`src/rtl/shifter_pkg.sv`:
```
// -----------------------------------------------------------------------------
// shifter_pkg
// Shared definitions for the shifter library, used by both the serial-in
// shift registers and the parallel-in/serial-out serializer.
//   - shift_state_e : two-state shifter FSM encoding (ST_IDLE, ST_SHIFT)
//   - CNT_W(n)      : width of a bit counter covering 0..n-1
// -----------------------------------------------------------------------------
package shifter_pkg;

    typedef enum logic {
        ST_IDLE  = 1'b0,
        ST_SHIFT = 1'b1
    } shift_state_e;

    // Width of a counter that must hold values 0..n-1; at least one bit.
    function automatic int CNT_W(input int n);
        return (n > 1) ? $clog2(n) : 1;
    endfunction

endpackage

```
`src/rtl/piso_serializer.sv`:
```
// -----------------------------------------------------------------------------
// piso_serializer
// Parallel-in, serial-out converter. Accepts N-bit words over a valid/ready
// handshake and emits them one bit per clock, framed by valid/first/last.
// A one-word holding register lets the next word wait while the current word
// is shifting, giving gapless back-to-back words at one word per N cycles.
//
// Parameters:
//   N         : word width in bits (N >= 2)
//   MSB_FIRST : 1 = bit N-1 sent first (shift left), 0 = bit 0 first (shift right)
//
// Ports:
//   clk        in   clock, rising edge
//   resetn     in   synchronous active-low reset
//   in_data    in   [N-1:0] parallel word
//   in_valid   in   in_data valid this cycle
//   in_ready   out  word can be accepted this cycle (registered state only)
//   out_bit    out  serial data bit (0 when idle)
//   out_valid  out  out_bit carries data
//   out_first  out  first bit of a word
//   out_last   out  last bit of a word
//   busy       out  a word is shifting or held
// -----------------------------------------------------------------------------
module piso_serializer
    import shifter_pkg::*;
#(
    parameter int N         = 8,
    parameter int MSB_FIRST = 1
) (
    input  logic         clk,
    input  logic         resetn,
    input  logic [N-1:0] in_data,
    input  logic         in_valid,
    output logic         in_ready,
    output logic         out_bit,
    output logic         out_valid,
    output logic         out_first,
    output logic         out_last,
    output logic         busy
);

    localparam int CW = CNT_W(N);
    localparam logic [CW-1:0] CNT_LAST = CW'(N - 1);

    shift_state_e  state_r, state_s;
    logic [N-1:0]  sreg_r, sreg_s;
    logic [CW-1:0] cnt_r, cnt_s;
    logic [N-1:0]  hold_r, hold_s;
    logic          hold_full_r, hold_full_s;

    logic          accept_s;
    logic          word_end_s;
    logic [N-1:0]  sreg_shifted_s;

    // Handshake and end-of-word decode; in_ready never depends on in_valid.
    assign accept_s       = in_valid && !hold_full_r;
    assign word_end_s     = (state_r == ST_SHIFT) && (cnt_r == CNT_LAST);
    assign sreg_shifted_s = (MSB_FIRST != 0) ? {sreg_r[N-2:0], 1'b0}
                                             : {1'b0, sreg_r[N-1:1]};

    // State register: synchronous reset discards any word in flight or held.
    always_ff @(posedge clk) begin
        if (!resetn) begin
            state_r     <= ST_IDLE;
            sreg_r      <= '0;
            cnt_r       <= '0;
            hold_r      <= '0;
            hold_full_r <= 1'b0;
        end else begin
            state_r     <= state_s;
            sreg_r      <= sreg_s;
            cnt_r       <= cnt_s;
            hold_r      <= hold_s;
            hold_full_r <= hold_full_s;
        end
    end

    // Next-state logic: load, shift, hold refill and return to idle.
    always_comb begin
        state_s     = state_r;
        sreg_s      = sreg_r;
        cnt_s       = cnt_r;
        hold_s      = hold_r;
        hold_full_s = hold_full_r;
        case (state_r)
            ST_IDLE: begin
                if (accept_s) begin
                    // Bypass the hold: first bit appears the very next cycle.
                    sreg_s  = in_data;
                    cnt_s   = '0;
                    state_s = ST_SHIFT;
                end else begin
                    state_s = ST_IDLE;
                end
            end
            ST_SHIFT: begin
                if (!word_end_s) begin
                    sreg_s = sreg_shifted_s;
                    cnt_s  = cnt_r + CW'(1);
                    if (accept_s) begin
                        hold_s      = in_data;
                        hold_full_s = 1'b1;
                    end else begin
                        hold_full_s = hold_full_r;
                    end
                end else if (hold_full_r) begin
                    // in_ready is low here, so no accept can collide.
                    sreg_s      = hold_r;
                    cnt_s       = '0;
                    hold_full_s = 1'b0;
                end else if (accept_s) begin
                    sreg_s = in_data;
                    cnt_s  = '0;
                end else begin
                    state_s = ST_IDLE;
                end
            end
            default: begin
                state_s = ST_IDLE;
            end
        endcase
    end

    // Output decode straight from registered state.
    assign in_ready  = !hold_full_r;
    assign out_valid = (state_r == ST_SHIFT);
    assign out_bit   = (state_r == ST_SHIFT)
                     ? ((MSB_FIRST != 0) ? sreg_r[N-1] : sreg_r[0])
                     : 1'b0;
    assign out_first = (state_r == ST_SHIFT) && (cnt_r == '0);
    assign out_last  = (state_r == ST_SHIFT) && (cnt_r == CNT_LAST);
    assign busy      = (state_r == ST_SHIFT) || hold_full_r;

endmodule

```
`config.mk`:
```
export PLATFORM = ihp-sg13g2
export DESIGN_NAME = piso_serializer
export DESIGN_NICKNAME = d
export VERILOG_FILES = /design/src/rtl/shifter_pkg.sv /design/src/rtl/piso_serializer.sv
export SDC_FILE = /design/constraint.sdc
export NUM_CORES = 1
export LEC_CHECK = 0
export ABC_CLOCK_PERIOD_IN_PS = 1250
export BUFFER_PORTS_ARGS = -buffer_cell sg13g2_buf_2
export CAP_MARGIN = 0
export CORE_MARGIN = 20
export CORE_UTILIZATION = 54
export CTS_BUF_LIST = sg13g2_buf_16
export DETAILED_ROUTE_END_ITERATION = 6
export HOLD_SLACK_MARGIN = 0.05
export PLACE_DENSITY = 0.78
export RECOVER_POWER = 50
export SLEW_MARGIN = 20
export SYNTH_ARGS = -nofsm -noshare
export SYNTH_HDL_FRONTEND = slang
export SYNTH_SLANG_ARGS = --single-unit
export TNS_END_PERCENT = 50
```
`constraint.sdc`:
```
create_clock -name clk -period 1.25 [get_ports clk]
set_clock_uncertainty 0.1 [all_clocks]
set_input_delay 0.0625 -clock clk [delete_from_list [all_inputs] [get_ports clk]]
set_output_delay 0.0625 -clock clk [all_outputs]
set_load 0.01 [all_outputs]
```
==> metrics.yaml, run 1 <==
outcome: "complete, no violations"
power_density_mw_per_mm2: 707
clk_path_buf_depth: 2
synth_xor_area_share_pct: 1.36
ios: 17
die_width_um: 103
ys_types: 27
hp-class: "in -> reg"
synth_mux_area_share_pct: 7.93
cp.arrival_ns: 1.11
drive_gt1_share_pct: 13.6
chipHeight_um: 103
drcViolationCount: 0
nets: 194
postSynthCellCount: 128
layout.cells.non_filler: 184
htree_levels: 2
yosysSeqAreaShare_pct: 48.3
fmax_mhz: 834
root_buffer: "buf_16"
via_count: 1086
num_antenna_cells: 0
tightest_slew_ns: 0.203
max_cap_violations: 0
required_ns: 1.16
clock_sinks: 21
vias_per_cell: 5.90
fin_ws_ns: 0.0506
fill_cells: 157
end_kind: "register"
grt_usage_pct: 5.81
antenna_found_initial: 0
clk_pin_slew_worst_paths_ns: 0.02
slew-limit-headroom_pct: 91.9
taps: 0
dp_slack_ns: 0.0291
routed_wl_mm: 4.29
power_leakage_uw: 0.0657
grt_pass1_vias: 1023
first_pass_iters: 4
synthFlopType: "dfrbpq_1"
switchingPower_uw: 328
dp_cells: 167
internal-power_uw: 1630
syn_area_per_cell_um2: 16.6
start_util_pct: 60.2
grt_max_degree: 9
fin_crit_ns: 1.20
cts_tree: "done"
ant_nets: 0
syn-cell-area_mm2: 0.00213
p_sw_share_pct: 16.8
drt-initial-drc-count: 68
gp_congestion: 0.475
area_growth_pct: 29.8
drv_fanout: 0
p_clk_share_pct: 41.6
ys_seq_elements: 21
hpwl_mm: 3.17
yosysTopAreaCell: "dfrbpq_1"
setup.worst_path.class: "reg -> reg"
utilization_pct: 78.1
wire_per_inst_um: 23.3
start_kind: "register"
drv_slew: 0
hold_viol_final: 0
clock_latency_ns: 0.13
synth-warning-count: 1
grt_pass1_wl_mm: 6.66
dieArea_mm2: 0.0106
setup_viol: 0
ys_top_cells_by_count: "dfrbpq_1, nand2_1, a21oi_1"
seqPwrFrac_pct: 50.1
critPathMaxFanout: 7
synth_area_leaders: "dfrbpq_1, a21oi_1, nand2_1"
power.total_uw: 1950
finalCritPeriodShare_pct: 96.0
ir_drop_mv: 7.54
combPwrFrac_pct: 8.3
synthSimpleGateAreaFrac_pct: 22.5
synth_comb_area_leader: "simple AND/OR/NAND/NOR gates"
synth_top_area_share_pct: 48.3
rows: 15
cts_made_buffers: 5
yosysMostFrequentCell: "dfrbpq_1"
whs_ns: 0.114
io_buffers: 16
core_area_mm2: 0.00354
grt-ovfl-total: 0
synth_compound_area_share_pct: 13.2
## state kept, by name, indices dropped and copies added, names as in the netlist
name / count
sreg_r: 8
out_valid: 1
cnt_r: 3
hold_full_r: 1
hold_r: 8
## metal layers
layer	global-route usage, %	vias up	wire (µm)
Metal1	-	550	-
Metal2	17.0	490	2430
Metal3	7.52	46	1680
Metal4	0	0	182
Metal5	0	-	0
## through the flow
| stage | setup TNS [ns] | instance area, µm² |
|---|---|---|
| floorplan | 0 | 2270 |
| global placement | 0 | 2400 |
| detailed placement | 0 | 2400 |
| CTS | 0 | 2740 |
| global route | -0.0773 | 2760 |
| finish | 0 | 2760 |
## kinds of logic after synthesis
group                  after synthesis
AO/OA/AOI/OAI                       28
XOR/XNOR                             2
buffers and inverters               14
flip-flops                          21
multiplexers                         9
other                                1
AND/OR/NAND/NOR                     53
## cells in the final DEF, fill, tap and decap left out, types with 8 or more instances in the layout
cell type  synthesis  layout
buf_1              3      17
a21oi_1           13      13
inv_1              6       9
buf_2              2      13
tiehi              1      21
dfrbpq_1          21      21
nand2b_1           8       8
nand3_1            8       8
nand2_1           16      16
## critical path: stages, from the launching register on
cell and delay (ns):
dfrbpq_1 0.24, nand3_1 0.16, buf_1 0.12, nor4_2 0.22, buf_1 0.14, a22oi_1 0.07
nand2_1 0.04
## final cells by class
cell class                 count  area, µm²  area share [%]
inverter                       6       32.7            1.18
tie                           21        152            5.52
multi-input combinational     92        965            35.0
sequential                    21       1030            37.3
timing repair buffer          36        339            12.3
clock buffer                   5        227            8.21
clock inverter                 3       16.3           0.591
## power by group through the flow
stage / Clock [µW] / Sequential (µW) / Combinational [µW]
global route: 847 / 981 / 177
floorplan: 0 / 977 / 110
detailed placement: 0 / 984 / 148
CTS: 813 / 978 / 161
finish: 814 / 978 / 162
global placement: 0 / 982 / 143
## final timing paths
path	from	to	slack (ns)	depth (start not counted)
max	cnt_r[0]$_SDFF_PN0_	sreg_r[3]$_SDFF_PN0_	0.05	6
min	in_data[0]	hold_r[0]$_SDFFE_PN0P_	0.11	3
max reg2reg	cnt_r[0]$_SDFF_PN0_	sreg_r[3]$_SDFF_PN0_	0.05	6
min reg2reg	hold_r[3]$_SDFFE_PN0P_	hold_r[3]$_SDFFE_PN0P_	0.21	2
## timing repair
action,in CTS,in global routing
hold endpoints to repair,7,0
hold buffers,6,0
setup buffers,0,3
setup endpoints to repair,0,5
gates resized for setup,0,1
No activity file was read; power rests on OpenSTA's default activity.
==> run 2: changes to the inputs <==
PLACE_DENSITY = 0.84   (was 0.78)
REMOVE_ABC_BUFFERS = 1   (was unset)
==> metrics.yaml, run 2 (synthesis gave the netlist of run 1 again) <==
fill_cells: 144
ant_nets: 0
grt-ovfl-total: 0
postLayoutCellArea_mm2: 0.00277
required_ns: 1.16
end_kind: "register"
drt-initial-drc-count: 91
final_cell_mix: "dfrbpq_1, tiehi, buf_1, nand2_1, a21oi_1"
taps: 0
rsz0062_at_grt: "false"
ios: 17
wire_per_inst_um: 23.4
root_buffer: "buf_16"
die_width_um: 103
tightest_slew_ns: 0.198
r2r_cells: 6
outcome: "complete, no violations"
post_dp_cell_area_mm2: 0.00241
largestRegisters: "hold_r x8, sreg_r x8, cnt_r x3"
drv_fanout: 0
critPathMaxFanout: 7
cts_made_buffers: 5
drive_gt1_share_pct: 13.0
clock_sinks: 21
area_growth_pct: 30.3
rows: 15
setup.worst_path.class: "in -> reg"
hpwl_mm: 3.08
hold_path_depth: 3
r2r_end: "sreg_r[3]$_SDFF_PN0_"
clock_latency_ns: 0.13
antenna_found_initial: 0
drcViolationCount: 0
hp-class: "in -> reg"
clk_pin_slew_worst_paths_ns: 0.02
r2r_start: "cnt_r[0]$_SDFF_PN0_"
core_area_mm2: 0.00354
grt_pass1_vias: 1048
fin_crit_ns: 1.16
first_pass_iters: 4
power_density_mw_per_mm2: 699
whs_ns: 0.127
gp_congestion: 0.472
grt_usage_pct: 5.78
r2r_slack_ns: 0.10
finalCritPeriodShare_pct: 93.0
io_buffers: 16
cp.arrival_ns: 1.07
min_from: "in_data[7]"
chipHeight_um: 103
htree_levels: 2
hold_end: "hold_r[7]$_SDFFE_PN0P_"
dieArea_mm2: 0.0106
ir_drop_mv: 22.7
nets: 194
drv_slew: 0
slew-limit-headroom_pct: 92.1
routed_wl_mm: 4.31
grt_max_degree: 9
start_util_pct: 60.2
num_antenna_cells: 0
via_count: 1057
vias_per_cell: 5.74
power_leakage_uw: 0.0685
clk_path_buf_depth: 2
setup_viol: 0
max_cap_violations: 0
hold_viol_final: 0
grt_pass1_wl_mm: 6.72
fin_setup_tns_ns: 0
cts_tree: "done"
start_kind: "primary input"
fmax_mhz: 861
## run 2: worst max-delay path, stage by stage
cell	delay, ns
dlygate4sd3_1	0.34
buf_1	0.11
inv_1	0.15
nor4_2	0.14
buf_2	0.13
a22oi_1	0.08
nand2_1	0.05
## run 2: area by class of cell
class / instances / area, µm² / share of cell area [%]
tie: 21 / 152 / 5.49
clock inverter: 3 / 16.3 / 0.589
inverter: 6 / 32.7 / 1.18
multi-input combinational: 92 / 965 / 34.8
sequential: 21 / 1030 / 37.1
clock buffer: 5 / 227 / 8.18
timing repair buffer: 36 / 352 / 12.7
## run 2: repair_timing
action | in CTS | in global routing
hold endpoints to repair | 8 | 0
setup endpoints to repair | 0 | 12
hold buffers | 6 | 0
gates resized for setup | 0 | 1
setup buffers | 0 | 4
## run 2: metrics by stage
stage               worst slack, ns  instances  util, %  power, µW
finish                       0.0880        184     78.4       1940
global route                 0.0119        184     78.4       1990
CTS                          0.0428        180     77.6       1950
detailed placement           0.0721        166     68.0       1130
global placement              0.118        166     68.0       1130
floorplan                    0.0626        140        -       1070
## run 2: how the worst max path moves through the flow
stage / start / end / slack, ns / cells past startpoint
after floorplan: out_valid$_SDFF_PN0_ / hold_r[0]$_SDFFE_PN0P_ / 0.06 / 4
after global placement: out_valid$_SDFF_PN0_ / hold_r[3]$_SDFFE_PN0P_ / 0.12 / 5
after global routing: out_valid$_SDFF_PN0_ / hold_r[2]$_SDFFE_PN0P_ / 0.01 / 6
after detailed placement: cnt_r[0]$_SDFF_PN0_ / sreg_r[3]$_SDFF_PN0_ / 0.07 / 5
after CTS: resetn / sreg_r[3]$_SDFF_PN0_ / 0.04 / 6
final: resetn / sreg_r[3]$_SDFF_PN0_ / 0.09 / 7
## run 2: power breakdown
group,internal [µW],switching [µW],total (µW)
combinational,80.9,85.5,166
clock,589,205,793
sequential,959,21.1,980
total,1630,311,1940
## run 2: routing by layer
| layer | vias up | track usage [%] | routed length [µm] |
|---|---|---|---|
| Metal1 | 550 | - | - |
| Metal2 | 460 | 15.8 | 2300 |
| Metal3 | 47 | 8.04 | 1660 |
| Metal4 | 0 | 0.412 | 346 |
| Metal5 | - | 0 | 0 |
